This design was run with a modified .lib file in place of the original IHP SG13G2 PDK's. Gate delays, capacitances and power were changed (see the excerpt below), so these are not the results of the original IHP SG13G2. The PDK's .lef, .gds and wire RC files are unchanged.

**src/rtl/game_flow_controller_pkg.sv**
```systemverilog
// Shared definitions for the game flow sequencer: state encodings and the
// default timing constants, also reused by the display block.
package game_flow_controller_pkg;

    typedef enum logic [2:0] {
        ST_IDLE      = 3'd0,
        ST_CLEAR     = 3'd1,
        ST_COUNTDOWN = 3'd2,
        ST_PLAY      = 3'd3,
        ST_PAUSED    = 3'd4,
        ST_GAME_OVER = 3'd5
    } state_t;

    localparam logic [3:0] DEF_HEALTH_CLR_CYCLES = 4'd4;
    localparam logic [7:0] DEF_COUNTDOWN_TICKS   = 8'd40;
    localparam logic [7:0] DEF_GAMEOVER_TICKS    = 8'd60;

    function automatic logic [7:0] sat_inc8(input logic [7:0] value);
        return (value == 8'hFF) ? value : value + 8'd1;
    endfunction

endpackage

```
**src/rtl/game_flow_controller_edge_detect.sv**
```systemverilog
// One-bit rising-edge detector. The first clk after reset only samples the
// level, so a button held through reset never reports a rise.
module edge_detect (
    input  logic clk,
    input  logic rst,
    input  logic level,
    output logic rise
);

    logic level_q;
    logic armed_q;

    // NOTE: state flops use non-blocking assignments and an async active-low reset.
    always_ff @(posedge clk or negedge rst) begin
        if (!rst) begin
            level_q <= 1'b0;
            armed_q <= 1'b0;
        end else begin
            level_q <= level;
            armed_q <= 1'b1;
        end
    end

    assign rise = level & ~level_q & armed_q;

endmodule

```
**src/rtl/game_flow_controller.sv**
```systemverilog
// Top-level game sequencer: idle -> clear -> countdown -> play -> pause/game-over.
// Drives the health tracker's clear pulse and gates the game tick to active play.
module game_flow_controller
    import game_flow_controller_pkg::*;
#(
    parameter logic [3:0] HEALTH_CLR_CYCLES = DEF_HEALTH_CLR_CYCLES,
    parameter logic [7:0] COUNTDOWN_TICKS   = DEF_COUNTDOWN_TICKS,
    parameter logic [7:0] GAMEOVER_TICKS    = DEF_GAMEOVER_TICKS
) (
    input  logic       clk,
    input  logic       rst,
    input  logic       tick,
    input  logic       start_btn,
    input  logic       pause_btn,
    input  logic       is_dead,
    output logic [2:0] state,
    output logic       health_rst_n,
    output logic       game_run,
    output logic [7:0] timer,
    output logic [7:0] games_played
);

    state_t     state_q, state_d;
    logic [3:0] clr_q, clr_d;
    logic [7:0] timer_d;
    logic [7:0] games_d;
    logic       start_rise;
    logic       pause_rise;

    edge_detect u_start_edge (
        .clk   (clk),
        .rst   (rst),
        .level (start_btn),
        .rise  (start_rise)
    );

    edge_detect u_pause_edge (
        .clk   (clk),
        .rst   (rst),
        .level (pause_btn),
        .rise  (pause_rise)
    );

    // health_rst_n is registered from the next state so it is low exactly
    // for the cycles spent in CLEAR and never glitches.
    always_ff @(posedge clk or negedge rst) begin
        if (!rst) begin
            state_q      <= ST_IDLE;
            clr_q        <= '0;
            timer        <= '0;
            games_played <= '0;
            health_rst_n <= 1'b1;
        end else begin
            state_q      <= state_d;
            clr_q        <= clr_d;
            timer        <= timer_d;
            games_played <= games_d;
            health_rst_n <= (state_d != ST_CLEAR);
        end
    end

    // NOTE: every output of this block is defaulted first so no latch is inferred.
    always_comb begin
        state_d = state_q;
        clr_d   = clr_q;
        timer_d = timer;
        games_d = games_played;
        case (state_q)
            ST_IDLE: begin
                if (start_rise) begin
                    state_d = ST_CLEAR;
                    clr_d   = HEALTH_CLR_CYCLES;
                    timer_d = '0;
                end
            end
            ST_CLEAR: begin
                if (clr_q <= 4'd1) begin
                    state_d = ST_COUNTDOWN;
                    clr_d   = '0;
                    timer_d = COUNTDOWN_TICKS;
                end else begin
                    clr_d = clr_q - 4'd1;
                end
            end
            ST_COUNTDOWN: begin
                if (tick) begin
                    if (timer == 8'd1) begin
                        state_d = ST_PLAY;
                        timer_d = '0;
                    end else if (timer != 8'd0) begin
                        timer_d = timer - 8'd1;
                    end
                end
            end
            ST_PLAY: begin
                if (is_dead) begin
                    state_d = ST_GAME_OVER;
                    timer_d = GAMEOVER_TICKS;
                    games_d = sat_inc8(games_played);
                end else if (pause_rise) begin
                    state_d = ST_PAUSED;
                end
            end
            ST_PAUSED: begin
                if (start_rise) begin
                    state_d = ST_CLEAR;
                    clr_d   = HEALTH_CLR_CYCLES;
                    timer_d = '0;
                end else if (pause_rise) begin
                    state_d = ST_PLAY;
                end
            end
            ST_GAME_OVER: begin
                if (start_rise) begin
                    state_d = ST_CLEAR;
                    clr_d   = HEALTH_CLR_CYCLES;
                    timer_d = '0;
                end else if (tick) begin
                    if (timer == 8'd1) begin
                        state_d = ST_IDLE;
                        timer_d = '0;
                    end else if (timer != 8'd0) begin
                        timer_d = timer - 8'd1;
                    end
                end
            end
            default: state_d = ST_IDLE;
        endcase
    end

    always_comb begin
        state    = state_q;
        game_run = tick & (state_q == ST_PLAY);
    end

endmodule
```
**config.mk**
```make
export PLATFORM = ihp-sg13g2
export DESIGN_NAME = game_flow_controller
export DESIGN_NICKNAME = d
export VERILOG_FILES = /design/src/rtl/game_flow_controller_pkg.sv /design/src/rtl/game_flow_controller_edge_detect.sv /design/src/rtl/game_flow_controller.sv
export SDC_FILE = /design/constraint.sdc
export NUM_CORES = 1
export LEC_CHECK = 0
export ABC_AREA = 0
export BUFFER_PORTS_ARGS = -buffer_cell sg13g2_buf_1
export CAP_MARGIN = 0
export CORE_MARGIN = 20
export CORE_UTILIZATION = 60
export DETAILED_ROUTE_END_ITERATION = 7
export HOLD_SLACK_MARGIN = 0.12
export LIB_FILES = /design/modified/sg13g2_stdcell_typ_1p20V_25C.lib
export PLACE_DENSITY = 0.87
export SYNTH_ARGS = -nofsm -noshare
export SYNTH_HDL_FRONTEND = slang
export SYNTH_SLANG_ARGS = --single-unit
```
**constraint.sdc**
```tcl
create_clock -name clk -period 2.7 [get_ports clk]
set_input_delay 0.135 -clock clk [delete_from_list [all_inputs] [get_ports clk]]
set_output_delay 0.135 -clock clk [all_outputs]
set_load 0.01 [all_outputs]
```
**ihp-sg13g2_excerpts/config.mk**
```make
# Some lines of ihp-sg13g2/config.mk
# The design's config.mk overrides what is set with ?=.
export DONT_USE_CELLS += \
sg13g2_lgcp_1 \
sg13g2_sighold \
sg13g2_slgcp_1 \
sg13g2_dfrbp_2
export IO_PLACER_V ?= Metal2
export IO_PLACER_H ?= Metal3
export MIN_ROUTING_LAYER    ?= Metal2
export MAX_ROUTING_LAYER    ?= Metal5
```
**ihp-sg13g2_excerpts/tech.lef**
```lef
# Some lines of ihp-sg13g2/lef/sg13g2_tech.lef
LAYER Metal2
  TYPE ROUTING ;
  DIRECTION VERTICAL ;
  PITCH 0.48 ;
  WIDTH 0.20 ;
END Metal2
LAYER Metal3
  TYPE ROUTING ;
  DIRECTION HORIZONTAL ;
  PITCH 0.42 ;
  WIDTH 0.20 ;
END Metal3
LAYER Metal4
  TYPE ROUTING ;
  DIRECTION VERTICAL ;
  PITCH 0.48 ;
  WIDTH 0.20 ;
END Metal4
LAYER Metal5
  TYPE ROUTING ;
  DIRECTION HORIZONTAL ;
  PITCH 0.42 ;
  WIDTH 0.20 ;
END Metal5
# Some lines of ihp-sg13g2/lef/sg13g2_stdcell.lef
SITE CoreSite
  CLASS CORE ;
  SIZE 0.48 BY 3.78 ;
END CoreSite
```
**ihp-sg13g2_excerpts/setRC.tcl**
```tcl
# Some lines of ihp-sg13g2/setRC.tcl
# kohm/um and pF/um, for estimates until the routed wires are extracted.
set_layer_rc -layer Metal2 -resistance 2.53519E-03 -capacitance 1.69121E-04
set_layer_rc -layer Metal3 -resistance 1.54329E-03 -capacitance 1.82832E-04
set_layer_rc -layer Metal4 -resistance 6.31424E-04 -capacitance 1.66454E-04
set_layer_rc -layer Metal5 -resistance 6.84051E-04 -capacitance 8.57431E-05
set_wire_rc -signal -resistance 2.07259E-03 -capacitance 1.73072E-04
set_wire_rc -clock -resistance 2.48603E-03 -capacitance 1.44812E-04
```
**ihp-sg13g2_excerpts/modified/cells.lib**
```liberty
/* Modified .lib (not the original IHP SG13G2 values) */
/* An excerpt, not the whole library; the values are the modified ones that the flow read. It holds,
   for a selection of cell families, the type with the most total area after synthesis. It also
   covers part of the worst setup path after synthesis. Some of that path's arcs have their delay
   table, with only the index points near the path's slews and loads. Of an arc's conditions, only
   those that set its delay on the path are kept. Further tables are examples, with their first few
   index points only. Other cells, attributes and tables are omitted. */
/* /design/modified/sg13g2_stdcell_typ_1p20V_25C.lib (modified) */
library (sg13g2_stdcell_typ_1p20V_25C) {
  delay_model : table_lookup;
  capacitive_load_unit (1,pf);
  leakage_power_unit : "1pW";
  time_unit : "1ns";
  voltage_unit : "1V";
  nom_voltage : 1.2;
  power_lut_template (POWER_7x7ds1) {
    variable_1 : input_transition_time;
    variable_2 : total_output_net_capacitance;
  }
  lu_table_template (TIMING_DELAY_7x7ds1) {
    variable_1 : input_net_transition;
    variable_2 : total_output_net_capacitance;
  }
  power_lut_template (passive_POWER_7x1ds1) {
    variable_1 : input_transition_time;
  }
  cell (sg13g2_a21o_1) {
    area : 12.7008;
    pin (X) {
      direction : "output";
      function : "((A1*A2)+B1)";
      max_capacitance : 0.3;
      timing () {
        related_pin : "B1";
        timing_sense : positive_unate;
        timing_type : combinational;
        when : "(A1 * !A2)";
        cell_fall (TIMING_DELAY_7x7ds1) {
          index_1 ("0.0186, 0.0966");
          index_2 ("0.001, 0.0234");
          values ( \
            "0.0793234, 0.136183", \
            "0.107844, 0.165031" \
          );
        }
      }
    }
    pin (A1) {
      direction : "input";
      capacitance : 0.0026904;
    }
    pin (A2) {
      direction : "input";
      capacitance : 0.00277927;
    }
    pin (B1) {
      direction : "input";
      capacitance : 0.00260531;
    }
  }
  cell (sg13g2_a21oi_1) {
    area : 9.072;
    cell_leakage_power : 165.992;
    pin (Y) {
      direction : "output";
      function : "!((A1*A2)+B1)";
      max_capacitance : 0.3;
      timing () {
        related_pin : "A2";
        timing_sense : negative_unate;
        timing_type : combinational;
        cell_fall (TIMING_DELAY_7x7ds1) {
          index_1 ("0.0186, 0.0966");
          index_2 ("0.001, 0.0234");
          values ( \
            "0.0384792, 0.121654", \
            "0.0638222, 0.154513" \
          );
        }
      }
    }
    pin (A1) {
      direction : "input";
      capacitance : 0.00298378;
    }
    pin (A2) {
      direction : "input";
      capacitance : 0.003019;
    }
    pin (B1) {
      direction : "input";
      capacitance : 0.00284951;
    }
  }
  cell (sg13g2_and2_1) {
    area : 9.072;
    cell_leakage_power : 249.074;
    pin (X) {
      direction : "output";
      function : "(A*B)";
      max_capacitance : 0.3;
      timing () {
        related_pin : "A";
        timing_sense : positive_unate;
        timing_type : combinational;
        cell_rise (TIMING_DELAY_7x7ds1) {
          index_1 ("0.0186, 0.0966, 0.174");
          index_2 ("0.001, 0.0234");
          values ( \
            "0.0417674, 0.0851017", \
            "0.0620469, 0.105994", \
            "0.0753549, 0.119823" \
          );
        }
      }
    }
    pin (A) {
      direction : "input";
      capacitance : 0.00251713;
    }
    pin (B) {
      direction : "input";
      capacitance : 0.00251076;
    }
  }
  cell (sg13g2_buf_4) {
    area : 14.5152;
    cell_leakage_power : 330.607;
    pin (X) {
      direction : "output";
      function : "A";
      max_capacitance : 1.2;
      timing () {
        related_pin : "A";
        timing_sense : positive_unate;
        timing_type : combinational;
        cell_rise (TIMING_DELAY_7x7ds1) {
          index_1 ("0.0966, 0.174");
          index_2 ("0.001, 0.0936");
          values ( \
            "0.120441, 0.202609", \
            "0.152014, 0.236827" \
          );
        }
      }
    }
    pin (A) {
      direction : "input";
      capacitance : 0.00422045;
    }
  }
  cell (sg13g2_dfrbpq_1) {
    area : 48.9888;
    cell_leakage_power : 811.72;
    pin (Q) {
      direction : "output";
      function : "IQ";
      max_capacitance : 0.3;
      timing () {
        related_pin : "CLK";
        timing_sense : non_unate;
        timing_type : rising_edge;
        cell_rise (TIMING_DELAY_7x7ds1) {
          index_1 ("0.0186, 0.0966, 0.174");
          index_2 ("0.001, 0.0234");
          values ( \
            "0.132865, 0.188323", \
            "0.164801, 0.220747", \
            "0.186619, 0.242462" \
          );
        }
      }
    }
    pin (CLK) {
      direction : "input";
      capacitance : 0.00246502;
      internal_power () {
        rise_power (passive_POWER_7x1ds1) {
          index_1 ("0.0186, 0.0966, 0.174");
          values ( \
            "0.0160179, 0.0154577, 0.015496" \
          );
        }
      }
    }
    pin (D) {
      direction : "input";
      capacitance : 0.00126346;
    }
    pin (RESET_B) {
      direction : "input";
      capacitance : 0.00452713;
    }
    ff (IQ,IQN) {
      clear : "RESET_B'";
      clocked_on : "CLK";
      next_state : "D";
    }
  }
  cell (sg13g2_inv_1) {
    area : 5.4432;
    cell_leakage_power : 70.5636;
    pin (Y) {
      direction : "output";
      function : "!(A)";
      max_capacitance : 0.3;
      timing () {
        related_pin : "A";
        timing_sense : negative_unate;
        timing_type : combinational;
        cell_rise (TIMING_DELAY_7x7ds1) {
          index_1 ("0.0186, 0.0966, 0.174");
          index_2 ("0.001, 0.0234, 0.039");
          values ( \
            "0.0137783, 0.0568809, 0.0858518", \
            "0.0266884, 0.0853439, 0.115469", \
            "0.0331377, 0.10789, 0.141529" \
          );
        }
      }
    }
    pin (A) {
      direction : "input";
      capacitance : 0.0026954;
    }
  }
  cell (sg13g2_mux2_1) {
    area : 18.144;
    cell_leakage_power : 332.558;
    pin (X) {
      direction : "output";
      function : "(!S*A0)+(S*A1)";
      max_capacitance : 0.3;
      timing () {
        related_pin : "A0";
        timing_sense : positive_unate;
        timing_type : combinational;
        cell_rise (TIMING_DELAY_7x7ds1) {
          index_1 ("0.0186, 0.0966, 0.174");
          index_2 ("0.001, 0.0234, 0.039");
          values ( \
            "0.0482127, 0.0913093, 0.118398", \
            "0.0698852, 0.113185, 0.140333", \
            "0.0846331, 0.128478, 0.155713" \
          );
        }
      }
    }
    pin (A0) {
      direction : "input";
      capacitance : 0.00358691;
    }
    pin (A1) {
      direction : "input";
      capacitance : 0.00372115;
    }
    pin (S) {
      direction : "input";
      capacitance : 0.0065149;
    }
  }
  cell (sg13g2_nand2b_1) {
    area : 9.072;
    pin (Y) {
      direction : "output";
      function : "!(!A_N*B)";
      max_capacitance : 0.3;
      timing () {
        related_pin : "A_N";
        timing_sense : positive_unate;
        timing_type : combinational;
        cell_rise (TIMING_DELAY_7x7ds1) {
          index_1 ("0.0186, 0.0966");
          index_2 ("0.001, 0.0234");
          values ( \
            "0.0474018, 0.106982", \
            "0.0777514, 0.137851" \
          );
        }
      }
    }
    pin (A_N) {
      direction : "input";
      capacitance : 0.00210765;
    }
    pin (B) {
      direction : "input";
      capacitance : 0.00284385;
    }
  }
  cell (sg13g2_nand3_1) {
    area : 9.072;
    cell_leakage_power : 100.263;
    pin (Y) {
      direction : "output";
      function : "!(A*B*C)";
      max_capacitance : 0.3;
      internal_power () {
        related_pin : "C";
        rise_power (POWER_7x7ds1) {
          index_1 ("0.0186, 0.0966");
          index_2 ("0.001, 0.0234");
          values ( \
            "0.00209553, 0.00210615", \
            "0.00190636, 0.00201109" \
          );
        }
      }
    }
    pin (A) {
      direction : "input";
      capacitance : 0.00270698;
    }
    pin (B) {
      direction : "input";
      capacitance : 0.00282892;
    }
    pin (C) {
      direction : "input";
      capacitance : 0.00280042;
    }
  }
  cell (sg13g2_nand3b_1) {
    area : 12.7008;
    pin (Y) {
      direction : "output";
      function : "!(!A_N*B*C)";
      max_capacitance : 0.3;
      timing () {
        related_pin : "C";
        timing_sense : negative_unate;
        timing_type : combinational;
        cell_fall (TIMING_DELAY_7x7ds1) {
          index_1 ("0.0186, 0.0966");
          index_2 ("0.001, 0.0234, 0.039");
          values ( \
            "0.0548136, 0.178643, 0.263469", \
            "0.0775517, 0.206525, 0.291806" \
          );
        }
      }
    }
    pin (A_N) {
      direction : "input";
      capacitance : 0.00208921;
    }
    pin (B) {
      direction : "input";
      capacitance : 0.0027947;
    }
    pin (C) {
      direction : "input";
      capacitance : 0.00281045;
    }
  }
  cell (sg13g2_nor2b_1) {
    area : 9.072;
    cell_leakage_power : 200.597;
    pin (Y) {
      direction : "output";
      function : "!(A+!B_N)";
      max_capacitance : 0.3;
      timing () {
        related_pin : "A";
        timing_sense : negative_unate;
        timing_type : combinational;
        cell_rise (TIMING_DELAY_7x7ds1) {
          index_1 ("0.0186, 0.0966");
          index_2 ("0.001, 0.0234");
          values ( \
            "0.0215464, 0.102534", \
            "0.035535, 0.12405" \
          );
        }
      }
    }
    pin (A) {
      direction : "input";
      capacitance : 0.00254343;
    }
    pin (B_N) {
      direction : "input";
      capacitance : 0.00197136;
    }
  }
  cell (sg13g2_o21ai_1) {
    area : 9.072;
    cell_leakage_power : 169.698;
    pin (Y) {
      direction : "output";
      function : "!((A1+A2)*B1)";
      max_capacitance : 0.3;
      timing () {
        related_pin : "A2";
        timing_sense : negative_unate;
        timing_type : combinational;
        cell_rise (TIMING_DELAY_7x7ds1) {
          index_1 ("0.0186, 0.0966");
          index_2 ("0.001, 0.0234");
          values ( \
            "0.0619928, 0.229346", \
            "0.0931712, 0.267112" \
          );
        }
      }
      internal_power () {
        related_pin : "B1";
        rise_power (POWER_7x7ds1) {
          index_1 ("0.0186, 0.0966, 0.174");
          index_2 ("0.001, 0.0234");
          values ( \
            "0.00191602, 0.00249704", \
            "0.0017425, 0.00223001", \
            "0.00191025, 0.00206635" \
          );
        }
      }
    }
    pin (A1) {
      direction : "input";
      capacitance : 0.00418072;
    }
    pin (A2) {
      direction : "input";
      capacitance : 0.00414234;
    }
    pin (B1) {
      direction : "input";
      capacitance : 0.00397994;
    }
  }
  cell (sg13g2_or4_2) {
    area : 16.3296;
    cell_leakage_power : 188.794;
    pin (X) {
      direction : "output";
      function : "(A+B+C+D)";
      max_capacitance : 0.6;
      timing () {
        related_pin : "A";
        timing_sense : positive_unate;
        timing_type : combinational;
        cell_rise (TIMING_DELAY_7x7ds1) {
          index_1 ("0.0186, 0.0966, 0.174");
          index_2 ("0.001, 0.0468, 0.078");
          values ( \
            "0.0536233, 0.105803, 0.136408", \
            "0.0849383, 0.13729, 0.16787", \
            "0.107735, 0.161329, 0.191711" \
          );
        }
      }
    }
    pin (A) {
      direction : "input";
      capacitance : 0.00261928;
    }
    pin (B) {
      direction : "input";
      capacitance : 0.00254503;
    }
    pin (C) {
      direction : "input";
      capacitance : 0.00251277;
    }
    pin (D) {
      direction : "input";
      capacitance : 0.00242562;
    }
  }
  cell (sg13g2_tiehi) {
    area : 7.2576;
    cell_leakage_power : 109.164;
    pin (L_HI) {
      direction : "output";
      function : "1";
    }
  }
  cell (sg13g2_xnor2_1) {
    area : 14.5152;
    cell_leakage_power : 309.68;
    pin (Y) {
      direction : "output";
      function : "!(A^B)";
      max_capacitance : 0.3;
      timing () {
        related_pin : "A";
        timing_sense : non_unate;
        timing_type : combinational;
        cell_rise (TIMING_DELAY_7x7ds1) {
          index_1 ("0.0186, 0.0966, 0.174");
          index_2 ("0.001, 0.0234, 0.039");
          values ( \
            "0.0500444, 0.171502, 0.254239", \
            "0.0753828, 0.201096, 0.284169", \
            "0.0911234, 0.226658, 0.310448" \
          );
        }
      }
    }
    pin (A) {
      direction : "input";
      capacitance : 0.0062964;
    }
    pin (B) {
      direction : "input";
      capacitance : 0.00569891;
    }
  }
}
```
# results with the modified .lib
Cells and area after synthesis, for the excerpt's cell types
{ "synth_cells_by_type": {"columns": ["cell_type", "count", "area_um2"], "rows": [
  ["dfrbpq_1", 27, 1322.7],
  ["o21ai_1", 19, 172.4],
  ["nand3_1", 11, 99.8],
  ["mux2_1", 5, 90.7],
  ["nand2b_1", 10, 90.7],
  ["nor2b_1", 9, 81.6],
  ["a21oi_1", 8, 72.6],
  ["a21o_1", 5, 63.5],
  ["nand3b_1", 5, 63.5],
  ["xnor2_1", 4, 58.1],
  ["and2_1", 6, 54.4],
  ["buf_4", 2, 29.0],
  ["inv_1", 5, 27.2],
  ["or4_2", 1, 16.3],
  ["tiehi", 1, 7.3],
  ["other types (17)", 45, 448.1],
  ["total", 163, 2698.0]
]} }

Slew, load and delay along the worst setup path after synthesis
No wires, ideal clock.
{ "synth_path_start": {"path_kind": "reg-to-reg", "launch_clk_at_ns": 0.0000} }
{ "synth_path_arcs": {"columns": ["cell_type", "pins", "edge_in_out", "input_slew_ns", "fanout", "load_cap_pF", "arc_delay_ns", "out_arrival_ns"], "rows": [
  ["dfrbpq_1", "CLK -> Q", "rise -> rise", 0.0000, 4, 0.0111, 0.1502, 0.1502],
  ["nand3b_1", "C -> Y", "rise -> fall", 0.0476, 1, 0.0040, 0.0803, 0.2306],
  ["buf_4", "A -> X", "fall -> fall", 0.0569, 6, 0.0177, 0.0990, 0.3295],
  ["o21ai_1", "A2 -> Y", "fall -> rise", 0.0318, 3, 0.0099, 0.1341, 0.4636],
  ["buf_4", "A -> X", "rise -> rise", 0.1416, 10, 0.0324, 0.1672, 0.6308],
  ["nand2b_1", "A_N -> Y", "rise -> rise", 0.0572, 1, 0.0031, 0.0680, 0.6987],
  ["a21oi_1", "A2 -> Y", "rise -> fall", 0.0260, 1, 0.0025, 0.0466, 0.7454],
  ["a21o_1", "B1 -> X", "fall -> fall", 0.0374, 1, 0.0013, 0.0869, 0.8323]
]} }
{ "synth_capture": {"arrival_ns": 0.8323, "t_required_ns": 2.5999, "slack_ns": 1.7676} }

# results with the modified .lib
==> flow_metrics.env <==
export IMPL_drt_wirelength_per_cell_um=23.4
export IMPL_place_inst=191
export IMPL_detailed_router_iteration_count_before_antenna_repair=6
export IMPL_ys_dominant_reg_cell="dfrbpq_1"
export IMPL_tot_gr_track_use=0.0597
export IMPL_dieArea_mm2=0.0115
export IMPL_grt_antenna_before_repair=0
export IMPL_synth_warnings=1
export IMPL_powerDensity_mw_per_mm2=543
export IMPL_postSynthNetCount=169
export IMPL_synth_area_leaders="dfrbpq_1 (49%), o21ai_1 (6.4%), nand3_1 (3.7%)"
export IMPL_relSlewSlack=0.820
export IMPL_finalSetupTns_ns=0
export IMPL_synth_ff_latch_count=27
export IMPL_fin_skew_ns=0.00962
export IMPL_final_hold_violation_count=0
export IMPL_cts_root_buf="buf_2"
export IMPL_num_rows=17
export IMPL_via_count_of_the_first_global_routing_pass=1210
export IMPL_layout_common_cells="buf_1 (36), dfrbpq_1 (27), o21ai_1 (19), nand3_1 (11)"
export IMPL_htreeDepth=2
export IMPL_cts_tree="done"
export IMPL_max_cap_violations=0
export IMPL_syn_inst_count=163
export IMPL_final_cells=199
export IMPL_crit_path_top_delay_cell="dlygate4sd3_1"
export IMPL_worst_ep_arrival_time_ns=1.63
export IMPL_synthToLayoutAreaGrowth_pct=9.35
export IMPL_die_height_um=107
export IMPL_power_static_leakage_nw=163
export IMPL_place_detailed_hpwl_um=3620
export IMPL_floorplan_core_area_mm2=0.00429
export IMPL_globalRouteOverflowTotal=0
export IMPL_detail_route_vias_per_cell=6.29
export IMPL_critical_path_class="input pin to flop"
export IMPL_post_cts_setup_buffer_count=0
export IMPL_max_stage_delay_ns=0.37
export IMPL_remaining_drc_errors=0
export IMPL_drt_antenna_violating_nets=0
export IMPL_worst_path_dominant_cell_family="buffers and inverters"
export IMPL_drt_iter0_drc=81
export IMPL_end_kind="flop"
export IMPL_via_count=1251
export IMPL_layout_nets=206
export IMPL_yosys_area_top_type_share=0.490
export IMPL_cts_buffers_inserted=5
export IMPL_pins_over_their_fanout_limit=0
export IMPL_share_of_the_clock_period_used_by_the_worst_path=0.558
export IMPL_final_cell_area_mm2=0.00295
export IMPL_maxClockFrequency_ghz=0.664
export IMPL_postLayoutSetupSlackWorst_ns=1.19
export IMPL_setup_violations=0
export IMPL_diodes=0
export IMPL_vdd_ir_drop_max_mv=3.45
export IMPL_worst_path_max_fanout=8
export IMPL_report_final_slew_viol_count=0
export IMPL_finalWeightedCongestion=0.502
export IMPL_clock_sinks=27
export IMPL_crit_path_cell_trace="dlygate4sd3_1 > buf_1 > nand3b_1 > o21ai_1 > buf_1 > a21oi_1 > a21oi_1 > o21ai_1"
export IMPL_max_buffers_root_to_sink=2
export IMPL_postRouteWirelength_um=4660
export IMPL_nWellTaps=0
export IMPL_synth_avg_cell_area_um2=16.6
export IMPL_post_route_util=0.688
export IMPL_detailed_place_area_mm2=0.00286
export IMPL_grt_start_max_net_pins=9
export IMPL_final_common_cell="buf_1"
export IMPL_crit_buf_inv=3
export IMPL_timing_worst_slew_pin_value_ns=0.452
export IMPL_die_w_um=107
export IMPL_rsz0062_at_grt="no"
export IMPL_post_synth_num_cell_types=32
export IMPL_ff2ff_setup_slack_ns=1.34
export IMPL_place_port_buffers=26
export IMPL_ioPinCount=27
export IMPL_initial_utilization=0.629
export IMPL_pre_cts_ws_ns=1.36
export IMPL_run_status="finished, final reports clean"
export IMPL_worstHoldPathType="input pin to flop"
export IMPL_clkSlewWorstSetupHoldPaths_ns=0.08
export IMPL_cp_start_kind="input pin"
export IMPL_synthDominantAreaCellType="dfrbpq_1"
export IMPL_synth_yosys_seq_area_share=0.490
export IMPL_critical_path_required_ns=2.83
export IMPL_drive_above_1_share=0.0402
export IMPL_final_period_minus_worst_setup_slack_ns=1.51
export IMPL_clk_latency_ns=0.22
export IMPL_grt_first_pass_wirelength_um=7370
export IMPL_synthesis_area_mm2=0.00270
-- cells in the mapped netlist (2+ instances only) --
| cell type | count |
|---|---|
| buf_4 | 2 |
| xnor2_1 | 4 |
| and3_1 | 3 |
| nand2b_1 | 10 |
| nor4_1 | 5 |
| mux2_1 | 5 |
| inv_1 | 5 |
| a21o_1 | 5 |
| nor2_1 | 7 |
| a21oi_1 | 8 |
| dfrbpq_1 | 27 |
| and2_1 | 6 |
| buf_2 | 3 |
| nand2_1 | 10 |
| nor2b_1 | 9 |
| o21ai_1 | 19 |
| nand3b_1 | 5 |
| nand3_1 | 11 |
| nor3_1 | 6 |
-- metrics by stage --
step | hold slack [ns] | total power [W]
3_5_place_dp | 0.229 | 0.00149
2_1_floorplan | 0.162 | 0.00138
5_1_grt | 0.144 | 0.00167
6_report | 0.142 | 0.00160
3_3_place_gp | 0.226 | 0.00146
4_1_cts | 0.125 | 0.00160
-- cell type report --
| class | count | area (um^2) |
|---|---|---|
| sequential | 27 | 1320 |
| clock buffer | 6 | 52.6 |
| timing repair buffer | 37 | 287 |
| inverter | 5 | 27.2 |
| fill | 218 | 1340 |
| multi-input combinational | 123 | 1250 |
| tie | 1 | 7.26 |
-- report_power, final --
group / internal (W) / switching (W)
combinational: 0.000175 / 0.000253
clock: 0.0000494 / 0.0000746
sequential: 0.000981 / 0.0000685
-- worst reg2reg max path, stage by stage (launching register included) --
cell and delay [ns]:
dfrbpq_1 0.24, buf_1 0.22, mux2_1 0.09, o21ai_1 0.14, buf_1 0.20, a21oi_1 0.16, nand2_1 0.10, o21ai_1 0.11
-- flip-flops by register name, indices dropped and copies added, names as in the netlist --
register,count
clr_q,4
timer,8
state,3
health_rst_n,1
u_pause_edge.level_q,1
u_pause_edge.armed_q,1
games_played,8
u_start_edge.level_q,1
-- per-layer routing --
layer	track usage	wire, um	up-vias	share of wire
Metal3	0.0794	1860	24	0.40
Metal2	0.172	2720	565	0.58
Metal5	0	0	-	0
Metal4	0	89	0	0.019
Metal1	-	-	662	-
-- path summary, 6_finish.rpt --
| kind | startpoint | endpoint | cells past startpoint |
|---|---|---|---|
| min in group asynchronous | rst | games_played[3]$_DFFE_PN0P_ | 1 |
| worst min register to register | timer[7]$_DFFE_PN0P_ | timer[7]$_DFFE_PN0P_ | 1 |
| max in group asynchronous | rst | clr_q[3]$_DFFE_PN0P_ | 3 |
| worst max register to register | state[1]$_DFF_PN0_ | timer[0]$_DFFE_PN0P_ | 7 |
| worst max-delay path | start_btn | timer[3]$_DFFE_PN0P_ | 8 |
| worst min-delay path | tick | timer[0]$_DFFE_PN0P_ | 3 |
-- timing repair --
action                                 in CTS  in global routing
setup endpoints to repair                   0                  0
resized for setup                           0                  0
hold buffers                                2                  0
endpoints found under the hold margin       2                  0
-- logic make-up (layout without fill, tap and decap cells) --
kind of cell | Yosys count | after routing | share of synthesized area
flops | 27 | 27 | 0.490
other cells | 1 | 1 | 0.00269
simple gates | 79 | 79 | 0.280
xor+xnor | 5 | 5 | 0.0269
buf+inv | 12 | 48 | 0.0424
mux | 5 | 5 | 0.0336
compound gates | 34 | 34 | 0.124
Power figures use the tool's default switching activity.
